--- src/rtl/sc_level_sequencer.sv ---
// Level sequencer for the background-type register: issues load-pattern / load-init commands
// and runs the game flow. Define SC_LEVELSEQ_WRAP_EN to wrap past MAX_LEVEL instead of winning.
module sc_level_sequencer #(
  parameter logic [7:0]  DATA_INIT_PATTERN = 8'b11100111,
  parameter logic [3:0]  MAX_LEVEL         = 4'd7,
  parameter int unsigned HOLDOFF_CYCLES    = 16
) (
  input  logic       SC_LevelSeq_CLOCK_50,
  input  logic       SC_LevelSeq_RESET_InHigh,
  input  logic       SC_LevelSeq_START_InLow,
  input  logic       SC_LevelSeq_LEVELDONE,
  input  logic       SC_LevelSeq_CRASH,
  output logic [3:0] SC_LevelSeq_NEXTLEVEL_OutBUS,
  output logic [7:0] SC_LevelSeq_LEVELOR_OutBUS,
  output logic [3:0] SC_LevelSeq_LEVEL_OutBUS,
  output logic       SC_LevelSeq_BUSY,
  output logic       SC_LevelSeq_WIN,
  output logic       SC_LevelSeq_GAMEOVER
);

  localparam logic [2:0] S_IDLE    = 3'd0;
  localparam logic [2:0] S_INIT    = 3'd1;
  localparam logic [2:0] S_ADVANCE = 3'd2;
  localparam logic [2:0] S_SETTLE  = 3'd3;
  localparam logic [2:0] S_PLAY    = 3'd4;
  localparam logic [2:0] S_WIN     = 3'd5;

  localparam logic [3:0] CMD_HOLD = 4'b0000;
  localparam logic [3:0] CMD_LOAD = 4'b0001;
  localparam logic [3:0] CMD_INIT = 4'b0010;

  localparam logic [7:0] HOLD_LOAD = 8'(HOLDOFF_CYCLES);

  logic [2:0] state;
  logic [7:0] holdCnt;
  logic [7:0] pattern;
  logic [3:0] level;
  logic [3:0] nextLevel;
  logic       busy, win, gameOver;

  logic doInit, doCrash, doAdvance, doWin, atTop;

  assign atTop = (level >= MAX_LEVEL);

  // Crash has priority over LEVELDONE; INIT is a single cycle and ignores both.
  always_comb begin
    doInit    = 1'b0;
    doCrash   = 1'b0;
    doAdvance = 1'b0;
    doWin     = 1'b0;
    if ((state == S_IDLE || state == S_WIN) && !SC_LevelSeq_START_InLow)
      doInit = 1'b1;
    else if (SC_LevelSeq_CRASH &&
             (state == S_PLAY || state == S_ADVANCE || state == S_SETTLE))
      doCrash = 1'b1;
    else if (state == S_PLAY && SC_LevelSeq_LEVELDONE) begin
`ifdef SC_LEVELSEQ_WRAP_EN
      doAdvance = 1'b1;
`else
      doAdvance = !atTop;
      doWin     = atTop;
`endif
    end
  end

  always_ff @(posedge SC_LevelSeq_CLOCK_50 or posedge SC_LevelSeq_RESET_InHigh) begin
    if (SC_LevelSeq_RESET_InHigh) begin
      state     <= S_IDLE;
      holdCnt   <= 8'd0;
      pattern   <= DATA_INIT_PATTERN;
      level     <= 4'd0;
      nextLevel <= CMD_HOLD;
      busy      <= 1'b0;
      win       <= 1'b0;
      gameOver  <= 1'b0;
    end else begin
      nextLevel <= CMD_HOLD;
      if (doInit) begin
        state     <= S_INIT;
        nextLevel <= CMD_INIT;
        level     <= 4'd0;
        pattern   <= DATA_INIT_PATTERN;
        gameOver  <= 1'b0;
        win       <= 1'b0;
      end else if (doCrash) begin
        state     <= S_IDLE;
        nextLevel <= CMD_INIT;
        level     <= 4'd0;
        pattern   <= DATA_INIT_PATTERN;
        gameOver  <= 1'b1;
        busy      <= 1'b0;
        holdCnt   <= 8'd0;
      end else if (doAdvance) begin
        // Rotation continues across a level wrap; eight rotations return to the init pattern.
        state     <= S_ADVANCE;
        nextLevel <= CMD_LOAD;
        pattern   <= {pattern[6:0], pattern[7]};
        level     <= atTop ? 4'd0 : level + 4'd1;
        busy      <= 1'b1;
      end else if (doWin) begin
        state <= S_WIN;
        win   <= 1'b1;
      end else begin
        case (state)
          S_INIT, S_ADVANCE: begin
            state   <= S_SETTLE;
            holdCnt <= HOLD_LOAD;
            busy    <= 1'b1;
          end
          S_SETTLE: begin
            if (holdCnt <= 8'd1) begin
              state   <= S_PLAY;
              holdCnt <= 8'd0;
              busy    <= 1'b0;
            end else begin
              holdCnt <= holdCnt - 8'd1;
            end
          end
          S_IDLE, S_PLAY, S_WIN: ;
          default: state <= S_IDLE;
        endcase
      end
    end
  end

  assign SC_LevelSeq_NEXTLEVEL_OutBUS = nextLevel;
  assign SC_LevelSeq_LEVELOR_OutBUS   = pattern;
  assign SC_LevelSeq_LEVEL_OutBUS     = level;
  assign SC_LevelSeq_BUSY             = busy;
  assign SC_LevelSeq_WIN              = win;
  assign SC_LevelSeq_GAMEOVER         = gameOver;

endmodule

--- config.mk ---
export PLATFORM = ihp-sg13g2
export DESIGN_NAME = sc_level_sequencer
export DESIGN_NICKNAME = d
export VERILOG_FILES = /design/src/rtl/sc_level_sequencer.sv
export SDC_FILE = /design/constraint.sdc
export NUM_CORES = 1
export LEC_CHECK = 0
export BUFFER_PORTS_ARGS = -buffer_cell sg13g2_buf_2
export CAP_MARGIN = 20
export CORE_AREA = 18 18 87 90
export DETAILED_ROUTE_END_ITERATION = 8
export DIE_AREA = 0 0 105 108
export PLACE_DENSITY = 0.91
export SETUP_SLACK_MARGIN = 0.5
export SYNTH_ARGS = -nofsm -noshare
export SYNTH_HDL_FRONTEND = slang
export SYNTH_SLANG_ARGS = --single-unit
--- constraint.sdc ---
create_clock -name SC_LevelSeq_CLOCK_50 -period 2.7 [get_ports SC_LevelSeq_CLOCK_50]
set_input_delay 0.135 -clock SC_LevelSeq_CLOCK_50 [delete_from_list [all_inputs] [get_ports SC_LevelSeq_CLOCK_50]]
set_output_delay 0.135 -clock SC_LevelSeq_CLOCK_50 [all_outputs]
set_load 0.02 [all_outputs]
==> flow_summary.ini, run 1 <==
[place]
place.gp.congestion = 0.467
postPlaceCellArea_sq_um = 2730
place_hpwl_mm = 3.49
pre_cts_ws_ns = 1.37
numPortBuffers = 20

[pwr]
ir_drop_mv = 4.72
seqPwrFrac_pct = 57.5
p_total_mw = 1.22
switching_share_pct = 31.2
switchingPower_mw = 0.380
comb_power_share_pct = 32.6
p_int_mw = 0.838
leakage_nw = 130
p_per_area_nw_per_um2 = 438
pwr-share-clk_pct = 9.9

[floorplan]
rows = 18
dieHeight_um = 108
n_tap_cell = 0
num_io_pins = 24
core-area_sq_um = 4670
die_area_sq_um = 11300
start_util_pct = 56.3
die_width_um = 105

[run_status]
status = finished, final reports clean

[clock_tree]
cts_setup_buffers = 0
clk_latency_ns = 0.21
clock_path_buffers = 2
postCtsResizedCells = 0
htreeDepth = 2
cts.clk_slew.worst_paths_ns = 0.07
clock_sinks = 27
cts_tree = built
clockRootBuffer = buf_2
numCtsBuffers = 5
cts_hold_buf = 0

[worst_setup_path]
arrival_ns = 1.43
timing.rr.start = state[2]
rr_endpoint = SC_LevelSeq_LEVELOR_OutBUS[2]
r2r_slack_ns = 1.34
critPathMaxFanout = 8
reg2regPathDepth = 7
critPathMaxStageDelay_ns = 0.29
worstPathRequired_ns = 2.77
crit_type = flop to flop
crit_slowest_cell = nand4_1
worstSetupStartpointType = flop
crit_path_end_kind = flop
crit_chain = buf_1 > nor2b_2 > nand4_1 > inv_4 > buf_1 > nand2_1 > o21ai_1
crit_top_cell = buf_1

[timing]
setup_viol = 0
fin_crit_sh_pct = 50.4
hold_viol = 0
finalMaxSlewViolations = 0
timing.hold.ws_ns = 0.179
fmax_mhz = 734
drv_fanout = 0
rsz0062_at_grt = no
fin_tns_setup_ns = 0
max_slew_margin_pct = 84.6
worst_pin_slew_ns = 0.385
fin_crit_ns = 1.36
setup_slack_ns = 1.34
clock-skew-final_ns = 0.0123

[worst_hold_path]
hp-class = input pin to flop
min_to = SC_LevelSeq_LEVEL_OutBUS[0]
hp-start = SC_LevelSeq_CRASH
min_path_cells = 4

[logic_synthesis]
syn_avg_cell_area_sq_um = 15.8
ys_ff_latch = 27
syn_area_sq_um = 2630
syn_inst = 167
yosys_warnings = 1
ys_seq_area_share_pct = 50.3
synth_cell_types = 29
synth_ff_type = dfrbpq_1

[global_route]
grt_max_degree = 9
track_usage_pct = 5.81
antenna_found_initial = 0
grt_pass1_wl_mm = 7.49
grt_overflow = 0
grt_pass1_vias = 1222

[route]
wl_mm = 4.39
drt_iter0_markers = 146
drc = 0
vias = 1210
routed_via_density = 6.27
drtPass1Iterations = 4
ant_nets = 0
wl_per_cell_um = 22.8

[layout]
drive_gt1_share_pct = 15.0
fillers = 251
final_nets = 199
area_growth_pct = 5.86
finish.instance_area_sq_um = 2790
diodes = 0

[run]
cap_violations = 0
-- logic make-up after synthesis --
| family | share of synthesized area [%] |
|---|---|
| xor gates and xnor gates | 0.552 |
| AOI/OAI and AO/OA | 12.5 |
| muxes | 0.690 |
| and+or+nand+nor | 25.7 |
| buffers and inverters | 10.0 |
| DFF | 50.3 |
| other | 0.276 |
-- power by group through the flow --
stage	logic, mW	registers [mW]	clock network, mW
detailed placement	0.392	0.713	0
global placement	0.371	0.708	0
CTS	0.393	0.701	0.122
global route	0.441	0.707	0.141
floorplan	0.343	0.707	0
finish	0.397	0.701	0.121
-- layout by cell type (no fill, tap or decap), types with 2 or more instances in the layout --
master and count:
a21oi_1 8, a22oi_1 7, and2_1 4, and3_1 2, buf_1 10, buf_2 25, dfrbpq_1 27, inv_1 17
nand2_1 17, nand3_1 16, nand3b_1 3, nand4_1 6, nor2_1 10, nor2b_1 4, nor2b_2 2, nor3_1 3
nor4_1 2, o21ai_1 17, or2_1 3, tielo 3
-- per-layer routing --
| layer | part of all wire [%] | up-vias | global-route usage (%) | wire length [um] |
|---|---|---|---|---|
| Metal2 | 55 | 537 | 15.3 | 2420 |
| Metal1 | - | 638 | - | - |
| Metal5 | 0 | - | 0 | 0 |
| Metal3 | 42 | 35 | 8.59 | 1830 |
| Metal4 | 3.0 | 0 | 0.0822 | 133 |
-- registers in the layout (all words and copies together) (netlist names) --
name / cells
SC_LevelSeq_LEVELOR_OutBUS: 8
holdCnt: 8
SC_LevelSeq_LEVEL_OutBUS: 3
state: 3
SC_LevelSeq_NEXTLEVEL_OutBUS: 2
SC_LevelSeq_BUSY: 1
SC_LevelSeq_GAMEOVER: 1
SC_LevelSeq_WIN: 1
-- layout make-up --
type	instances	area [sq um]	share of cell area, %
Clock buffer	5	45.4	1.63
Tie cell	3	21.8	0.782
Timing Repair Buffer	30	254	9.12
Sequential cell	27	1320	47.5
Inverter	17	98.0	3.52
Clock inverter	1	5.44	0.195
Multi-Input combinational cell	110	1040	37.3
-- cells in the mapped netlist, drive strengths merged (4+ instances only) --
cell    instances  area (sq um)
dfrbpq         27          1320
and2            4          36.3
a22oi           7          75.9
o21ai          17           154
nor2b           6          61.7
nand2          17           123
nand3          16           145
buf            12           165
nor2           10          72.6
a21oi           8          72.6
nand4           6          65.3
inv            17          98.0
-- stage by stage --
stage,std cells,utilization [%]
after global placement,187,58.5
after floorplan,169,-
after global routing,193,59.6
final,193,59.6
after CTS,193,59.6
after detailed placement,187,58.5
-- worst max-delay path, delay by kind of cell (launching register included) --
kind / cells / cell delay, ns
and+or+nand+nor: 3 / 0.58
DFF: 1 / 0.23
AOI/OAI and AO/OA: 1 / 0.05
buffers and inverters: 3 / 0.37
-- worst max path at each step --
stage,endpoint,depth (start not counted),startpoint,slack [ns]
3_5_place_dp,SC_LevelSeq_LEVELOR_OutBUS[2],7,state[2],1.37
4_1_cts,SC_LevelSeq_LEVELOR_OutBUS[2],7,state[2],1.35
3_3_place_gp,SC_LevelSeq_LEVELOR_OutBUS[7],7,state[2],1.43
6_report,SC_LevelSeq_LEVELOR_OutBUS[2],7,state[2],1.34
5_1_grt,SC_LevelSeq_LEVELOR_OutBUS[0],7,state[2],1.21
2_1_floorplan,SC_LevelSeq_LEVELOR_OutBUS[2],6,state[2],1.64
No activity file was read; power rests on OpenSTA's default activity.
==> run 2: changes to the inputs <==
--- a/config.mk
+++ b/config.mk
@@ -7,10 +7,10 @@
 export LEC_CHECK = 0
 export BUFFER_PORTS_ARGS = -buffer_cell sg13g2_buf_2
 export CAP_MARGIN = 20
-export CORE_AREA = 18 18 87 90
+export CORE_AREA = 18 18 88 91
 export DETAILED_ROUTE_END_ITERATION = 8
-export DIE_AREA = 0 0 105 108
-export PLACE_DENSITY = 0.91
+export DIE_AREA = 0 0 106 109
+export PLACE_DENSITY = 0.89
 export SETUP_SLACK_MARGIN = 0.5
 export SYNTH_ARGS = -nofsm -noshare
 export SYNTH_HDL_FRONTEND = slang
==> constraint.sdc (replaced) <==
create_clock -name SC_LevelSeq_CLOCK_50 -period 1.3 [get_ports SC_LevelSeq_CLOCK_50]
set_input_delay 0.065 -clock SC_LevelSeq_CLOCK_50 [delete_from_list [all_inputs] [get_ports SC_LevelSeq_CLOCK_50]]
set_output_delay 0.065 -clock SC_LevelSeq_CLOCK_50 [all_outputs]
set_load 0.02 [all_outputs]
==> run 2 against run 1 <==
Register-to-register slack worse by 1.1 ns. Via count up 25%. Sequential cell count unchanged. Critical path type unchanged. Critical endpoint unchanged. Largest power group unchanged.
==> flow_summary.ini, run 2 (synthesis results as in run 1) <==
[run_status]
status = finished, final reports clean

[global_route]
grt_pass1_vias = 1393
antenna_found_initial = 0
track_usage_pct = 6.96
grt_pass1_wl_mm = 8.84
grt_overflow = 0
grt_max_degree = 9

[route]
wl_per_cell_um = 24.7
drc = 0
vias = 1518
metal3WireLength_mm = 2.02
routed_via_density = 6.33
drt-metal2-wl_mm = 3.20
drtPass1Iterations = 4
wl_mm = 5.94
drt_iter0_markers = 114
route.metal4.wl_um = 725
ant_nets = 0

[clock_tree]
cts.clk_slew.worst_paths_ns = 0.05
numCtsBuffers = 5
clk_latency_ns = 0.20
cts_tree = built
htreeDepth = 2
clockRootBuffer = buf_4
clock_sinks = 27
clock_path_buffers = 2

[timing]
worst_pin_slew_ns = 0.236
rsz0062_at_grt = yes
finalMaxSlewViolations = 0
clock-skew-final_ns = 0.00965
hold_viol = 0
fin_crit_sh_pct = 84.4
fmax_mhz = 911
timing.hold.ws_ns = 0.109
fin_crit_ns = 1.10
max_slew_margin_pct = 90.6
setup_viol = 0
drv_fanout = 0
fin_tns_setup_ns = 0

[floorplan]
die_width_um = 106
num_io_pins = 24
start_util_pct = 52.6
n_tap_cell = 0
rows = 19
core-area_sq_um = 5000
dieHeight_um = 109
die_area_sq_um = 11600

[pwr]
ir_drop_mv = 21.4
p_per_area_nw_per_um2 = 961
p_total_mw = 3.28
leakage_nw = 127

[run]
cap_violations = 0

[place]
numPortBuffers = 20
dpl.cell_count = 192
place.gp.congestion = 0.462
place_hpwl_mm = 3.39
postPlaceCellArea_sq_um = 2820

[worst_setup_path]
worstSetupStartpointType = flop
crit_type = flop to flop
worstPathRequired_ns = 1.35
critPathMaxFanout = 7
arrival_ns = 1.15
crit_path_end_kind = flop

[layout]
finalNonFillerCells = 240
final_nets = 244
drive_gt1_share_pct = 32.5
diodes = 0
finish.instance_area_sq_um = 3420
final_cell_mix = buf_1 (35), buf_2 (32), dfrbpq_1 (18)
final_common_cell = buf_1
area_growth_pct = 29.9

[worst_hold_path]
hp-class = input pin to flop
[run 2: cell count changes in the layout (fill, tap and decap cells not counted), sizes merged]
cell  previous run  this run
buf             35        82
[run 2: stage by stage]
stage / setup slack [ns] / util [%]
floorplan: 0.300 / -
global placement: 0.177 / 56.5
detailed placement: 0.149 / 56.5
CTS: 0.320 / 65.3
global route: 0.143 / 68.3
finish: 0.202 / 68.3
[run 2: power by group]
group,total [mW],internal [mW],switching (mW)
clock,0.352,0.162,0.190
sequential,1.47,1.37,0.100
combinational,1.46,0.715,0.744
total,3.28,2.25,1.03
[run 2: per-layer routing]
| metal | global-route usage (%) | part of all wire (%) |
|---|---|---|
| Metal2 | 20.5 | 54 |
| Metal3 | 8.49 | 34 |
| Metal4 | 0.122 | 12 |
| Metal5 | 0 | 0 |
[run 2: timing repair]
action	in CTS	in global routing
hold buffers	0	0
pin swaps	29	23
resized for setup	33	10
setup endpoints to repair	26	26
setup buffers	28	12
[run 2: area by class of cell]
| class | instances | area, sq um |
|---|---|---|
| inverter | 17 | 98.0 |
| timing repair buffer | 75 | 738 |
| fill | 220 | 1580 |
| tie | 3 | 21.8 |
| multi-input combinational | 110 | 1130 |
| clock buffer | 7 | 87.1 |
| sequential | 27 | 1340 |
| clock inverter | 1 | 5.44 |
[run 2: worst paths after layout]
| path | slack [ns] | to | startpoint | cells past startpoint |
|---|---|---|---|---|
| min in group asynchronous | 0.22 | holdCnt[0] | SC_LevelSeq_RESET_InHigh | 2 |
| max reg2reg | 0.20 | SC_LevelSeq_LEVELOR_OutBUS[2] | state[2] | 7 |
| min reg2reg | 0.30 | SC_LevelSeq_LEVELOR_OutBUS[6] | SC_LevelSeq_LEVELOR_OutBUS[5] | 2 |
| max | 0.20 | SC_LevelSeq_LEVELOR_OutBUS[2] | state[2] | 7 |
| max in group asynchronous | 0.78 | holdCnt[5] | SC_LevelSeq_RESET_InHigh | 3 |
| min | 0.11 | SC_LevelSeq_WIN | SC_LevelSeq_START_InLow | 3 |
[run 2: critical path, cell delays in order (launching register included)]
cell,delay (ns)
dfrbpq_2,0.21
buf_8,0.08
nor2b_2,0.03
buf_2,0.08
a22oi_1,0.12
nand3_1,0.13
buf_2,0.14
o21ai_1,0.14
==> run 3: changes to the inputs <==
==> constraint.sdc (replaced) <==
create_clock -name SC_LevelSeq_CLOCK_50 -period 1.15 [get_ports SC_LevelSeq_CLOCK_50]
set_input_delay 0.0575 -clock SC_LevelSeq_CLOCK_50 [delete_from_list [all_inputs] [get_ports SC_LevelSeq_CLOCK_50]]
set_output_delay 0.0575 -clock SC_LevelSeq_CLOCK_50 [all_outputs]
set_load 0.02 [all_outputs]
==> run 3 against run 2 <==
Design area up 0.69%. Register-to-register slack worse by 0.09 ns. Wire length down 7.2%. Utilization up 0.47 points. Highest routed layer is now Metal5. Global-route usage down 0.090 points. Critical endpoint is now SC_LevelSeq_LEVEL_OutBUS[0]. Cell count down 2.5%. Fmax up 5.7%. Worst hold slack worse by 0.015 ns. Sequential share of layout area down 0.16 points.
==> flow_summary.ini, run 3 (synthesis results as in run 1) <==
[run_status]
status = finished, final reports clean

[clock_tree]
clk_latency_ns = 0.20
numCtsBuffers = 5
cts_hold_buf = 0
clockRootBuffer = buf_4
cts.clk_slew.worst_paths_ns = 0.05
clock_sinks = 27
htreeDepth = 2
cts_tree = built
clock_path_buffers = 2

[place]
place_hpwl_mm = 3.61
place.gp.congestion = 0.483
numPortBuffers = 20

[timing]
hold_viol = 0
finalMaxSlewViolations = 0
drv_fanout = 0
fmax_mhz = 963
setup_viol = 0
fin_crit_sh_pct = 90.3
fin_crit_ns = 1.04
worst_pin_slew_ns = 0.249
max_slew_margin_pct = 90.1
rsz0062_at_grt = yes
clock-skew-final_ns = 0.00529
timing.hold.ws_ns = 0.0943

[global_route]
antenna_found_initial = 0
gr-usage-metal3_pct = 9.58
gr-usage-metal4_pct = 0.488
grt_pass1_vias = 1417
use_metal2_pct = 18.4
grt_max_degree = 9
grt_pass1_wl_mm = 8.84
grt_overflow = 0
grt.busiest_layer = Metal2
track_usage_pct = 6.87

[route]
wl_per_cell_um = 23.5
vias = 1451
drc = 0
wl_mm = 5.51
drtPass1Iterations = 4
drt_iter0_markers = 98
routed_via_density = 6.20
ant_nets = 0

[worst_setup_path]
reg2regPathDepth = 7
arrival_ns = 1.11
cp_top_family = buffers and inverters
crit_buf_inv = 3
rr_endpoint = SC_LevelSeq_LEVEL_OutBUS[0]
crit_type = flop to flop
critPathMaxStageDelay_ns = 0.22
timing.rr.start = state[2]
crit_path_end_kind = flop
endpoint = SC_LevelSeq_LEVEL_OutBUS[0]
r2r_slack_ns = 0.11
crit_chain = buf_2 > nor2_1 > a22oi_1 > buf_2 > nand2_2 > buf_1 > nor3_2
path_depth = 7
crit_top_cell = buf_2
worstPathRequired_ns = 1.23
critPathMaxFanout = 5
crit_path_start = state[2]
crit_slowest_cell = dfrbpq_2
worstSetupStartpointType = flop

[layout]
final_nets = 238
final_cell_mix = buf_1 (28), buf_2 (28), o21ai_1 (17)
diodes = 0
drive_gt1_share_pct = 33.8
area_growth_pct = 30.8

[floorplan]
num_io_pins = 24
die_width_um = 106
dieHeight_um = 109
n_tap_cell = 0
die_area_sq_um = 11600
rows = 19
core-area_sq_um = 5000
start_util_pct = 52.6

[pwr]
ir_drop_mv = 50.8
p_per_area_nw_per_um2 = 1020
p_total_mw = 3.50
leakage_nw = 128

[run]
cap_violations = 0

[worst_hold_path]
hp-class = input pin to flop
## run 3: changes by cell type in the layout (fill, tap and decap cells not counted), moves of 2 or more
| cell | change |
|---|---|
| dfrbpq_1 | -2 |
| buf_1 | -7 |
| buf_8 | +5 |
| buf_2 | -4 |
| dfrbpq_2 | +2 |
## run 3: how the worst min path moves through the flow
| stage | slack (ns) | end | from | cells after the start |
|---|---|---|---|---|
| after global routing | 0.09 | SC_LevelSeq_WIN | SC_LevelSeq_START_InLow | 3 |
| after floorplan | 0.21 | SC_LevelSeq_WIN | SC_LevelSeq_START_InLow | 2 |
| final | 0.09 | SC_LevelSeq_WIN | SC_LevelSeq_START_InLow | 3 |
| after global placement | 0.27 | SC_LevelSeq_LEVELOR_OutBUS[3] | SC_LevelSeq_LEVELOR_OutBUS[2] | 1 |
| after detailed placement | 0.28 | holdCnt[7] | holdCnt[7] | 1 |
| after CTS | 0.1 | SC_LevelSeq_WIN | SC_LevelSeq_START_InLow | 3 |
## run 3: cell type report
class,count,area (sq um)
clock buffer,7,87.1
clock inverter,1,5.44
tie,3,21.8
multi-input combinational,110,1110
sequential,27,1340
inverter,17,99.8
fill,217,1560
timing repair buffer,69,769
## run 3: per-stage QoR
step | setup TNS, ns | std cells | cell area [sq um] | setup WS, ns | util [%]
2_1_floorplan | 0 | 169 | 2750 | 0.150 | -
6_report | 0 | 234 | 3440 | 0.112 | 68.8
5_1_grt | 0 | 234 | 3440 | 0.0700 | 68.8
3_3_place_gp | 0 | 196 | 2850 | 0.0597 | 57.0
3_5_place_dp | -0.00866 | 196 | 2850 | -0.00866 | 57.0
4_1_cts | 0 | 229 | 3240 | 0.174 | 64.8
## run 3: metal layers
metal	wire, um	part of all wire [%]
Metal3	2080	38
Metal5	11	0.20
Metal2	3030	55
Metal4	394	7.2
## run 3: worst min-delay path: cells and delay by family
| kind | cells | cell delay [ns] |
|---|---|---|
| AND/OR/NAND/NOR | 1 | 0.05 |
| buffers and inverters | 1 | 0.07 |
| AO/OA/AOI/OAI | 1 | 0.06 |
## run 3: what timing repair did
| action | CTS | global route |
|---|---|---|
| resized for setup | 29 | 22 |
| setup buffers | 25 | 5 |
| endpoints found under the setup margin | 27 | 32 |
| pin swaps | 23 | 15 |
## run 3: power breakdown
part | total, mW | switching, mW | internal [mW]
combinational | 1.44 | 0.755 | 0.687
sequential | 1.67 | 0.115 | 1.56
clock | 0.391 | 0.208 | 0.183
total | 3.50 | 1.08 | 2.43
